==> src/rtl/varredura_pkg.sv <==
// Shared types and constants for the comparator sweep engine.
package varredura_pkg;

   typedef enum logic [1:0] {
      OCIOSO  = 2'd0,
      ESPERA  = 2'd1,
      AMOSTRA = 2'd2,
      FIM     = 2'd3
   } estado_t;

   // Width of the settle counter; bounds SETTLE to 0..15.
   localparam int CNT_W = 4;

   function automatic int n_codigos(input int width);
      return 2 ** width;
   endfunction

endpackage

==> src/rtl/codificador_prioridade.sv <==
// Combinational priority encoder: index of the lowest set bit plus a valid flag.
module codificador_prioridade #(
   parameter  int WIDTH = 4,
   localparam int N     = 2 ** WIDTH
) (
   input  logic [N-1:0]     i_vetor,
   output logic [WIDTH-1:0] o_indice,
   output logic             o_valido
);

   // Scan from the top down so the lowest set bit is the last one written.
   always_comb begin
      o_indice = '0;
      o_valido = |i_vetor;
      for (int i = N - 1; i >= 0; i--) begin
         if (i_vetor[i]) o_indice = WIDTH'(i);
      end
   end

endmodule

==> src/rtl/varredura_comparador.sv <==
// Sweeps X through every code, samples Q into a response map and checks it
// against a mask latched at start.
module varredura_comparador
   import varredura_pkg::*;
#(
   parameter  int WIDTH  = 4,
   parameter  int SETTLE = 1,
   localparam int N      = n_codigos(WIDTH)
) (
   input  logic             clk,
   input  logic             rst,
   input  logic             start,
   input  logic [N-1:0]     esperado,
   output logic [WIDTH-1:0] X,
   input  logic             Q,
   output logic             busy,
   output logic             done,
   output logic [N-1:0]     mapa,
   output logic             ok,
   output logic             erro_valido,
   output logic [WIDTH-1:0] primeiro_erro
);

   estado_t          r_estado;
   estado_t          w_prox;
   logic [CNT_W-1:0] r_cnt;
   logic [WIDTH-1:0] r_x;
   logic [N-1:0]     r_mapa;
   logic [N-1:0]     r_esp;
   logic             r_done;
   logic             r_ok;
   logic             r_erro;
   logic [WIDTH-1:0] r_primeiro;

   logic             w_inicia;
   logic             w_ultimo;
   logic [N-1:0]     w_dif;
   logic [WIDTH-1:0] w_indice;
   logic             w_valido;

   // With SETTLE=0 there is no wait state: each code is sampled right away.
   localparam estado_t APOS_CODIGO = (SETTLE == 0) ? AMOSTRA : ESPERA;

   always_ff @(posedge clk) begin
      if (rst) r_estado <= OCIOSO;
      else     r_estado <= w_prox;
   end

   always_comb begin
      w_prox = r_estado;
      case (r_estado)
         OCIOSO:  if (start) w_prox = APOS_CODIGO;
         ESPERA:  if (r_cnt == CNT_W'(1)) w_prox = AMOSTRA;
         AMOSTRA: w_prox = w_ultimo ? FIM : APOS_CODIGO;
         FIM:     w_prox = OCIOSO;
         default: w_prox = OCIOSO;
      endcase
   end

   always_comb begin
      w_inicia = (r_estado == OCIOSO) && start;
      w_ultimo = (r_x == WIDTH'(N - 1));
      busy     = (r_estado != OCIOSO);
   end

   // The map includes the final AMOSTRA write by the time FIM compares it.
   assign w_dif = r_mapa ^ r_esp;

   codificador_prioridade #(.WIDTH(WIDTH)) u_prio (
      .i_vetor  (w_dif),
      .o_indice (w_indice),
      .o_valido (w_valido)
   );

   always_ff @(posedge clk) begin
      if (rst) begin
         r_cnt      <= '0;
         r_x        <= '0;
         r_mapa     <= '0;
         r_esp      <= '0;
         r_done     <= 1'b0;
         r_ok       <= 1'b0;
         r_erro     <= 1'b0;
         r_primeiro <= '0;
      end else begin
         r_done <= 1'b0;
         case (r_estado)
            OCIOSO: begin
               if (w_inicia) begin
                  r_x    <= '0;
                  r_mapa <= '0;
                  r_esp  <= esperado;
                  r_cnt  <= CNT_W'(SETTLE);
               end
            end
            ESPERA: r_cnt <= r_cnt - CNT_W'(1);
            AMOSTRA: begin
               r_mapa[r_x] <= Q;
               if (!w_ultimo) begin
                  r_x   <= r_x + WIDTH'(1);
                  r_cnt <= CNT_W'(SETTLE);
               end
            end
            FIM: begin
               r_done     <= 1'b1;
               r_erro     <= w_valido;
               r_ok       <= ~w_valido;
               r_primeiro <= w_indice;
            end
            default: ;
         endcase
      end
   end

   assign X             = r_x;
   assign done          = r_done;
   assign mapa          = r_mapa;
   assign ok            = r_ok;
   assign erro_valido   = r_erro;
   assign primeiro_erro = r_primeiro;

endmodule

==> config.mk <==
export PLATFORM = ihp-sg13g2
export DESIGN_NAME = varredura_comparador
export DESIGN_NICKNAME = d
export VERILOG_FILES = /design/src/rtl/varredura_pkg.sv /design/src/rtl/codificador_prioridade.sv /design/src/rtl/varredura_comparador.sv
export SDC_FILE = /design/constraint.sdc
export NUM_CORES = 1
export LEC_CHECK = 0
export BUFFER_PORTS_ARGS = -buffer_cell sg13g2_buf_2
export CAP_MARGIN = 15
export CORE_MARGIN = 25
export CORE_UTILIZATION = 61
export DETAILED_ROUTE_END_ITERATION = 6
export PLACE_DENSITY = 0.95
export SLEW_MARGIN = 20
export SYNTH_ARGS = -nofsm -noshare
export SYNTH_HDL_FRONTEND = slang
export SYNTH_HIERARCHICAL = 1
export SYNTH_SLANG_ARGS = --single-unit
==> constraint.sdc <==
create_clock -name clk -period 1.4 [get_ports clk]
set_input_delay 0.28 -clock clk [delete_from_list [all_inputs] [get_ports clk]]
set_output_delay 0.28 -clock clk [all_outputs]
set_load 0.005 [all_outputs]
==> run metrics, run 1 <==
status=complete, no violations; max-slew violations=0; core area=7679 um2; most frequent cells in the layout=nand2_1, dfrbpq_1, tiehi; area of the multi-input gates=~2200 um2; Max-Cap Viols=0; Post-Syn Instances=301; fill cell count=336; total global routing overflow=0; CTS Buffer Depth=2; postcts setup bufs=0; syn avg cell area=16.08 um2; Worst-Skew Late Latency=0.23 ns; clock sinks=49; Die Y=139.1 um; fin crit period=1.127 ns; RR Endpoint=mapa[13]$_SDFFE_PP0P_; Metal4 routed WL=480 um; layout cell share with drive strength beyond 1=16.43%; final-stage net count=roughly 430; post-synthesis sequential area ratio=about 50%; vias per cell=5.734; Metal3 Use GR=9.259%; Port-buffer cells=47; Metal2 Resource Use GR=19.72%; clock root buffer=buf_4; Area contributors post-synth=dfrbpq_1, nand2_1, a21oi_1; grt peak-use layer=Metal2; post-synth top area share=between 40% and 50%; hold wc startpoint=esperado[5]; Total Wirelength=9695 um; Synth Warn #=4; wl on Metal2=5349 um; Post-DP HPWL=7965 um; die area=19340 um2; # IOs=48; Peak supply drop=around 4.1 mV; R2R depth=5; reg2reg setup slack=approximately 0.27 ns; Hold Path End=r_esp[5]$_SDFFE_PP0P_; first-pass GRT wire length=15110 um; initial antenna violation count=0; Hold Crit Depth=3; largest net degree at the start of global routing=9; vias in the first global route=2325; register area=2400 um2; Metal3 WL=roughly 3800 um; unrepaired setup endpoints after global routing=false; WL/cell=23.42 um; Yosys top cell by area=dfrbpq_1; Final Util=74.72%; ys flop type=dfrbpq_1; leakage power=151.5 nW; critical path class=register to register; Metal4 Use GR=0.1174%; FF-to-FF Start=r_estado[1]$_SDFFE_PP0P_; Worst Skew=0.002451 ns; Area Growth Syn to Fin=18.56%; power per cell area=between 500 and 600 nW/um2; # diodes=0; Well-Tap Cells=0; CP startpoint kind=register; DR vias=about 2400; die width=139.1 um; hold_ws=0.2202 ns; worst endpoint required time=~1.5 ns; gr usage total=6.963%; Clock transition at path regs=0.05 ns; final hold violation count=0; Setup-failing EPs final=0; worst-margin pin slew=0.2861 ns; CTS tree=done; Worst Hold Class=input port to register; max-fanout violation count=0; Final Power=0.002909 W; total CTS buffers=9; antenna-violating nets left=0; Crit. End Element=register; CP arrival=1.24 ns; leading cell type in the layout, fill and taps excluded=nand2_1; drt initial violations=231; Initial Utilization=63.02%; drt drc=0; FF+latch count, synth=between 40 and 50; Resize count post-CTS=0; gpl congestion=about 0.5; Rows=23; Netlist Area Pre-Place=4839 um2; crit-path max FO=8; Max Fclk=887.6 MHz; CTS H-tree depth=3; Setup TNS Final=0 ns; Hold Buf Count CTS=0; drt pass-1 iters=4; Netlist cell types=31; period utilization=80.47%; Worst slew margin=88.59%
## critical path, stage by stage, from the launching register on
cell and delay [ns]:
dfrbpq_1 0.26, nand3b_1 0.15, buf_1 0.17, nor3_1 0.21, nand3b_1 0.14, a21oi_1 0.08
## cell type report
| type | instances | share of cell area, % |
|---|---|---|
| clock buffer | 9 | 2.277 |
| multi-input combinational | 229 | 38.77 |
| inverter | 8 | 0.7590 |
| sequential | 49 | 41.84 |
| clock inverter | 7 | 0.6641 |
| tie | 49 | 6.199 |
| timing repair buffer | 63 | 9.488 |
## cells by family (layout without fill, tap and decap cells)
family	count (synthesis)	after routing	synth area share, %
and+or+nand+nor	152	152	27.90
AOI/OAI and AO/OA	52	52	10.05
DFF	49	49	49.61
buffers and inverters	22	87	4.274
xor gates and xnor gates	18	18	5.399
muxes	7	7	2.625
other	1	49	0.1500
## stage by stage
stage                     instances  setup slack (ns)  cell area (um2)
after floorplan                 349            0.4521             5187
after global placement          398            0.3643             5568
after detailed placement        398            0.3169             5568
after CTS                       414            0.3003             5737
after global routing            414            0.1746             5737
final                           414            0.2734             5737
## layer usage
| layer | share of wire (%) | vias up |
|---|---|---|
| Metal1 | - | 1212 |
| Metal4 | 5.0 | 2 |
| Metal5 | 0.20 | - |
| Metal2 | 55 | 1082 |
| Metal3 | 40 | 78 |
## flip-flops by register name (all words and copies together) (netlist names)
register / flops
erro_valido: 1
X: 4
mapa: 16
ok: 1
r_estado: 2
done: 1
primeiro_erro: 4
r_esp: 16
r_cnt: 4
## synth_stat cells, types with 7 or more instances
cell type  instances
a21oi_1           35
nand3b_1          10
inv_1              8
nor2_1            12
nor3_1            11
and2_1            11
xor2_1            18
nor2b_1            9
dfrbpq_1          49
nand2_1           66
mux2_1             7
buf_1              7
o21ai_1           14
## power breakdown
group          internal, W  switching, W  total (W)
Clock             0.000252      0.000311   0.000563
Combinational     0.000141      0.000204   0.000345
Sequential         0.00197     0.0000340    0.00200
Total              0.00236      0.000549    0.00291
## worst max path at each step
stage | from | end | slack (ns) | depth (start not counted)
after floorplan | mapa[5]$_SDFFE_PP0P_ | ok$_SDFFE_PP0P_ | 0.45 | 7
after global placement | mapa[15]$_SDFFE_PP0P_ | ok$_SDFFE_PP0P_ | 0.36 | 8
after detailed placement | rst | r_esp[14]$_SDFFE_PP0P_ | 0.32 | 5
after CTS | r_estado[1]$_SDFFE_PP0P_ | busy | 0.30 | 3
after global routing | r_estado[1]$_SDFFE_PP0P_ | r_esp[8]$_SDFFE_PP0P_ | 0.17 | 5
final | r_estado[1]$_SDFFE_PP0P_ | mapa[13]$_SDFFE_PP0P_ | 0.27 | 5
Note: power is estimated with default switching activity, not from simulation.
==> run 2, diff against run 1 <==
Settings changed: CORE_UTILIZATION 61 to 51, PLACE_DENSITY 0.95 to 0.89.
Clock period 1.4 ns to 1 ns, I/O delays scaled along.
==> run 2 against run 1 <==
Effect of this change:
- the run now ends with setup timing unresolved
- clock skew rose by 0.0033 ns
- wire length grew 6.7%
- global-route usage decreased by 0.58 points
- register-to-register slack got worse by 0.35 ns
- sequential share of layout area down 3.2 points
- first-iteration DRC count decreased by 2.6%
==> run metrics, run 2 (synthesis gave the netlist of run 1 again) <==
drt pass-1 iters=4 (unchanged); Die Y=147.4 um (was 139.1 um); Initial Utilization=52.81% (was 63.02%); clock root buffer=buf_4 (unchanged); Worst-Skew Late Latency=0.24 ns (was 0.23 ns); layout cell share with drive strength beyond 1=21.96% (was 16.43%); clock sinks=49 (unchanged); critical path class=register to register (unchanged); Metal3 WL=3767 um (was 3846 um); Crit. End Element=register (unchanged); CTS Buffer Depth=2 (unchanged); R2R depth=7 (was 5); total CTS buffers=9 (unchanged); unrepaired setup endpoints after global routing=true (was false); vias per cell=5.387 (was 5.734); failing checks=setup timing; Top Metal Used=Metal4 (was Metal5); Max Fclk=926.5 MHz (was 887.6 MHz); CP arrival=1.19 ns (was 1.24 ns); fin crit period=1.079 ns (was 1.127 ns); die width=147.4 um (was 139.1 um); initial antenna violation count=0 (unchanged); Final WS setup=-0.07931 ns (was 0.2734 ns); largest net degree at the start of global routing=9 (unchanged); area of the multi-input gates=2328 um2 (was 2224 um2); max-slew violations=0 (unchanged); max-fanout violation count=0 (unchanged); worst endpoint required time=1.11 ns (was 1.51 ns); crit-path max FO=4 (was 8); drt drc=0 (unchanged); Hold Crit Depth=3 (unchanged); Port-buffer cells=47 (unchanged); wl on Metal2=6091 um (was 5349 um); leakage power=217.9 nW (was 151.5 nW); Area Growth Syn to Fin=28.83% (was 18.56%); Peak supply drop=7.900 mV (was 4.062 mV); drt initial violations=225 (was 231); Setup-failing EPs final=6 (was 0); hold_ws=0.1333 ns (was 0.2202 ns); Worst slew margin=88.29% (was 88.59%); CTS H-tree depth=3 (unchanged); CTS tree=done (unchanged); Clock transition at path regs=0.05 ns (about the same); Hold Buf Count CTS=0 (unchanged); antenna-violating nets left=0 (unchanged); Worst Skew=0.005786 ns (was 0.002451 ns); power per cell area=668.3 nW/um2 (was 507.0 nW/um2); most frequent cells in the layout=nand2_1, buf_2, buf_1 (was nand2_1, dfrbpq_1, tiehi); Max-Cap Viols=0 (unchanged); final-stage net count=475 (was 429); core area=9163 um2 (was 7679 um2); # diodes=0 (unchanged); Final Power=0.004166 W (was 0.002909 W); Slowest-stage cell, CP=xor2_1 (was dfrbpq_1); Rows=25 (was 23); WL/cell=22.48 um (was 23.42 um); period utilization=107.9% (was 80.47%); Total Wirelength=10340 um (was 9695 um); fill cell count=443 (was 336); DR vias=2478 (was 2374); first-pass GRT wire length=15420 um (was 15110 um); Well-Tap Cells=0 (unchanged); total global routing overflow=0 (unchanged); die area=21730 um2 (was 19340 um2); worst-margin pin slew=0.2937 ns (was 0.2861 ns); Metal4 routed WL=482 um (was 480 um); CP startpoint kind=register (unchanged); gr usage total=6.378% (was 6.963%); slowest stage delay, CP=0.22 ns (was 0.26 ns); leading cell type in the layout, fill and taps excluded=nand2_1 (unchanged); CP Cell Sequence=xor2_1 > buf_1 > nor4_1 > and2_1 > o21ai_1 > nand2_2 > a21oi_2 (was nand3b_1 > buf_1 > nor3_1 > nand3b_1 > a21oi_1); vias in the first global route=2334 (was 2325); Worst Hold Class=input port to register (unchanged); gpl congestion=0.5158 (was 0.5054); status=finished, violations left (was complete, no violations); # IOs=48 (unchanged); Post-DP HPWL=8128 um (was 7965 um); register area=2408 um2 (was 2400 um2); final hold violation count=0 (unchanged)
[run 2: cell types whose count changed in the layout (fill, tap and decap cells not counted), moves of 5 or more]
cell,before,now
nor3_2,3,8
nor3_1,11,6
buf_2,48,54
buf_1,15,51
[run 2: per-layer routing]
| metal | vias up | track usage, % |
|---|---|---|
| Metal2 | 1086 | 18.37 |
| Metal1 | 1307 | - |
| Metal3 | 85 | 8.360 |
| Metal4 | 0 | 0 |
| Metal5 | - | 0 |
[run 2: final timing paths]
path,slack [ns],start,to
worst max-delay path,-0.08,r_esp[7]$_SDFFE_PP0P_,primeiro_erro[0]$_SDFFE_PP0P_
worst min-delay path,0.13,esperado[7],r_esp[7]$_SDFFE_PP0P_
worst max register to register,-0.08,r_esp[7]$_SDFFE_PP0P_,primeiro_erro[0]$_SDFFE_PP0P_
worst min register to register,0.30,erro_valido$_SDFFE_PP0P_,erro_valido$_SDFFE_PP0P_
[run 2: repair_timing]
action                     4_1_cts  5_1_grt
setup endpoints to repair       10       32
pin swaps                        3       11
resized for setup               11       19
setup buffers                    2        6
[run 2: area by class of cell]
cell class | instances | share of cell area, %
Multi-Input combinational cell | 229 | 37.34
Clock inverter | 7 | 0.6112
Tie cell | 49 | 5.704
Inverter | 8 | 0.7567
Sequential cell | 49 | 38.62
Timing Repair Buffer | 109 | 14.87
Clock buffer | 9 | 2.095
[run 2: per-stage QoR]
step	util [%]	cells	TNS (ns)	area, um2	setup WS [ns]
after floorplan	-	349	0	5187	0.05213
after global placement	64.06	436	0	5870	0.002070
after detailed placement	64.06	436	-0.1349	5870	-0.04724
after CTS	66.69	454	-0.1513	6111	-0.07638
after global routing	68.04	460	-1.254	6234	-0.1499
final	68.04	460	-0.2976	6234	-0.07931
[run 2: worst max-delay path: cells and delay by family (launching register included)]
family | cells | cell delay, ns
AO/OA/AOI/OAI | 2 | 0.21
XOR/XNOR | 1 | 0.22
buffers and inverters | 1 | 0.12
flip-flops | 1 | 0.20
AND/OR/NAND/NOR | 3 | 0.21
[run 2: where the power goes]
group          switching, W  internal [W]
Clock              0.000439      0.000353
Sequential        0.0000454       0.00276
Combinational      0.000319      0.000255
Total              0.000803       0.00336
==> run 3, diff against run 2 <==
Settings changed: SYNTH_HIERARCHICAL 1 to not set.
==> run 3 against run 2 <==
Effect of this change:
- the flow still finishes with violations (setup timing)
- flip-flop and latch count is the same
- non-clock buffer count is 4 higher
- cell count grew 1.1%
- setup slack worse by 0.079 ns
- first-iteration DRC count is 13% higher
- utilization up 0.90 points
- global-route usage grew 0.46 points
- die area decreased by 1.1%
- synthesized cell count is 0.33% higher
- sequential share of layout area increased by 0.051 points
- area after synthesis down 1.6%
- largest cell class unchanged
==> run metrics, run 3 <==
status=finished, violations left (unchanged); failing checks=setup timing (unchanged); hold_ws=0.1270 ns (was 0.1333 ns); Max Fclk=863.1 MHz (was 926.5 MHz); Max-Cap Viols=0 (unchanged); antenna-violating nets left=0 (unchanged); layout cell share with drive strength beyond 1=23.66% (was 21.96%); slowest stage delay, CP=0.24 ns (was 0.22 ns); first-pass GRT wire length=16500 um (was 15420 um); Rows=25 (unchanged); CP startpoint kind=register (unchanged); gr usage total=6.835% (was 6.378%); Top Metal Used=Metal5 (was Metal4); vias per cell=5.710 (was 5.387); Area after DPL=5819 um2 (was 5870 um2); Area contributors post-synth=dfrbpq_1, nand2_1, a21oi_1 (unchanged); Crit. End Element=register (unchanged); clock root buffer=buf_4 (unchanged); Synth Warn #=1 (was 4); drt drc=0 (unchanged); Post-synth top cells=nand2_1, dfrbpq_1, a21oi_1 (unchanged); CP delay by family, top=simple AND/OR/NAND/NOR gates (was XOR/XNOR gates); Port-buffer cells=47 (unchanged); CTS Buffer Depth=2 (unchanged); total global routing overflow=0 (unchanged); CTS tree=done (unchanged); syn avg cell area=15.76 um2 (was 16.08 um2); reg2reg setup slack=-0.16 ns (was -0.08 ns); Final Util=68.94% (was 68.04%); Worst slew margin=90.60% (was 88.29%); Hold Buf Count CTS=0 (unchanged); # diodes=0 (unchanged); Area Growth Syn to Fin=31.41% (was 28.83%); Initial Utilization=52.46% (was 52.81%); Post-DP HPWL=8607 um (was 8128 um); Clock transition at path regs=0.05 ns (about the same); drt pass-1 iters=4 (unchanged); CP arrival=1.26 ns (was 1.19 ns); unrepaired setup endpoints after global routing=true (unchanged); Peak supply drop=12.20 mV (was 7.900 mV); WL/cell=24.18 um (was 22.48 um); post-synthesis sequential area ratio=50.44% (was 49.61%); Well-Tap Cells=0 (unchanged); critical path class=register to register (unchanged); Metal3 WL=4186 um (was 3767 um); ys flop type=dfrbpq_1 (unchanged); clock sinks=49 (unchanged); Worst-Skew Late Latency=0.23 ns (was 0.24 ns); post-layout instance area=6254 um2 (was 6234 um2); Post-Syn Instances=302 (was 301); Slowest-stage cell, CP=and4_1 (was xor2_1); DR vias=2655 (was 2478); Die Y=146.6 um (was 147.4 um); Cells after DPL=437 (was 436); FF+latch count, synth=49 (unchanged); core area=9072 um2 (was 9163 um2); fill cell count=434 (was 443); final-stage net count=480 (was 475); largest net degree at the start of global routing=9 (unchanged); period utilization=115.9% (was 107.9%); total CTS buffers=9 (unchanged); post-synth top area share=50.44% (was 49.61%); die area=21490 um2 (was 21730 um2); fin crit period=1.159 ns (was 1.079 ns); leakage power=209.3 nW (was 217.9 nW); Worst Skew=0.007167 ns (was 0.005786 ns); Worst Hold Class=input port to register (unchanged); final hold violation count=0 (unchanged); initial antenna violation count=0 (unchanged); Final WS setup=-0.1587 ns (was -0.07931 ns); CP Buf/Inv Count=1 (unchanged); # IOs=48 (unchanged); CP Cell Sequence=xor2_1 > buf_1 > nor4_2 > and4_1 > a22oi_1 > nor2_1 (was xor2_1 > buf_1 > nor4_1 > and2_1 > o21ai_1 > nand2_2 > a21oi_2); max-fanout violation count=0 (unchanged); Netlist Area Pre-Place=4759 um2 (was 4839 um2); gpl congestion=0.5085 (was 0.5158); Netlist cell types=29 (was 31); Setup-failing EPs final=12 (was 6); die width=146.6 um (was 147.4 um); Yosys top cell by area=dfrbpq_1 (unchanged); Metal4 routed WL=962 um (was 482 um); vias in the first global route=2521 (was 2334); CTS H-tree depth=3 (unchanged); wl on Metal2=6071 um (was 6091 um); power per cell area=656.7 nW/um2 (was 668.3 nW/um2); top-count cell post-synth=nand2_1 (unchanged); leading cell type in the layout, fill and taps excluded=buf_2 (was nand2_1); crit-path max FO=3 (was 4); Post-Layout Cell Count=465 (was 460); worst endpoint required time=1.10 ns (was 1.11 ns); max-slew violations=0 (unchanged); worst-margin pin slew=0.2357 ns (was 0.2937 ns); Total Wirelength=11250 um (was 10340 um); most frequent cells in the layout=buf_2, nand2_1, tiehi (was nand2_1, buf_2, buf_1); drt initial violations=255 (was 225)
## run 3: changes by cell type after synthesis, moves of 5 or more
| cell | delta |
|---|---|
| nand3_1 | +19 |
| nor2_1 | +10 |
| xnor2_1 | +8 |
| xor2_1 | -8 |
| and2_1 | -7 |
| nand2_1 | -7 |
| nand3b_1 | -7 |
| nor3_1 | -7 |
| mux2_1 | -6 |
| nand2b_1 | +6 |
| a221oi_1 | +5 |
## run 3: kinds of logic after synthesis
family / share of synthesized area [%]
buffers and inverters: 4.232
muxes: 0.3812
and+or+nand+nor: 26.84
other: 0.1525
AOI/OAI and AO/OA: 12.47
xor gates and xnor gates: 5.490
DFF: 50.44
## run 3: routing by layer
layer   track usage, %  up-vias
Metal5               0        -
Metal1               -     1338
Metal3           9.343      136
Metal2           18.73     1178
Metal4          0.4474        3
## run 3: layout make-up
type	count	area (um2)	share of cell area (%)
flip-flops and latches	49	2419	38.67
multi-input cells	229	2235	35.74
repair buffers	113	1027	16.42
tie cells	49	355.6	5.686
clock buffers	9	130.6	2.089
inverters	9	48.99	0.7833
clock inverters	7	38.10	0.6092
## run 3: final timing paths
check                           startpoint                       endpoint  depth (start not counted)
min reg2reg  primeiro_erro[2]$_SDFFE_PP0P_  primeiro_erro[2]$_SDFFE_PP0P_                          2
min                            esperado[0]          r_esp[0]$_SDFFE_PP0P_                          3
max                  mapa[15]$_SDFFE_PP0P_                ok$_SDFFE_PP0P_                          6
max reg2reg          mapa[15]$_SDFFE_PP0P_                ok$_SDFFE_PP0P_                          6
## run 3: timing repair
item | CTS | global route
gates resized for setup | 9 | 29
setup endpoints to repair | 20 | 45
setup buffers | 4 | 8
pin swaps | 8 | 20
## run 3: tightest hold or removal path, cell delays in order
cell	delay, ns
buf_2	0.06
nand2_1	0.03
a21oi_1	0.05
## run 3: where the power goes
part / internal [W] / switching, W
logic: 0.000213 / 0.000294
clock network: 0.000353 / 0.000460
registers: 0.00275 / 0.0000404
total: 0.00331 / 0.000795
## run 3: metrics by stage
step / setup slack [ns] / setup TNS [ns] / power [W]
after floorplan: 0.002020 / 0 / 0.003091
after global placement: -0.03230 / -0.07107 / 0.003237
after detailed placement: -0.1386 / -0.4688 / 0.003261
after CTS: -0.03657 / -0.07296 / 0.004067
after global routing: -0.1924 / -1.873 / 0.004264
final: -0.1587 / -0.5740 / 0.004107
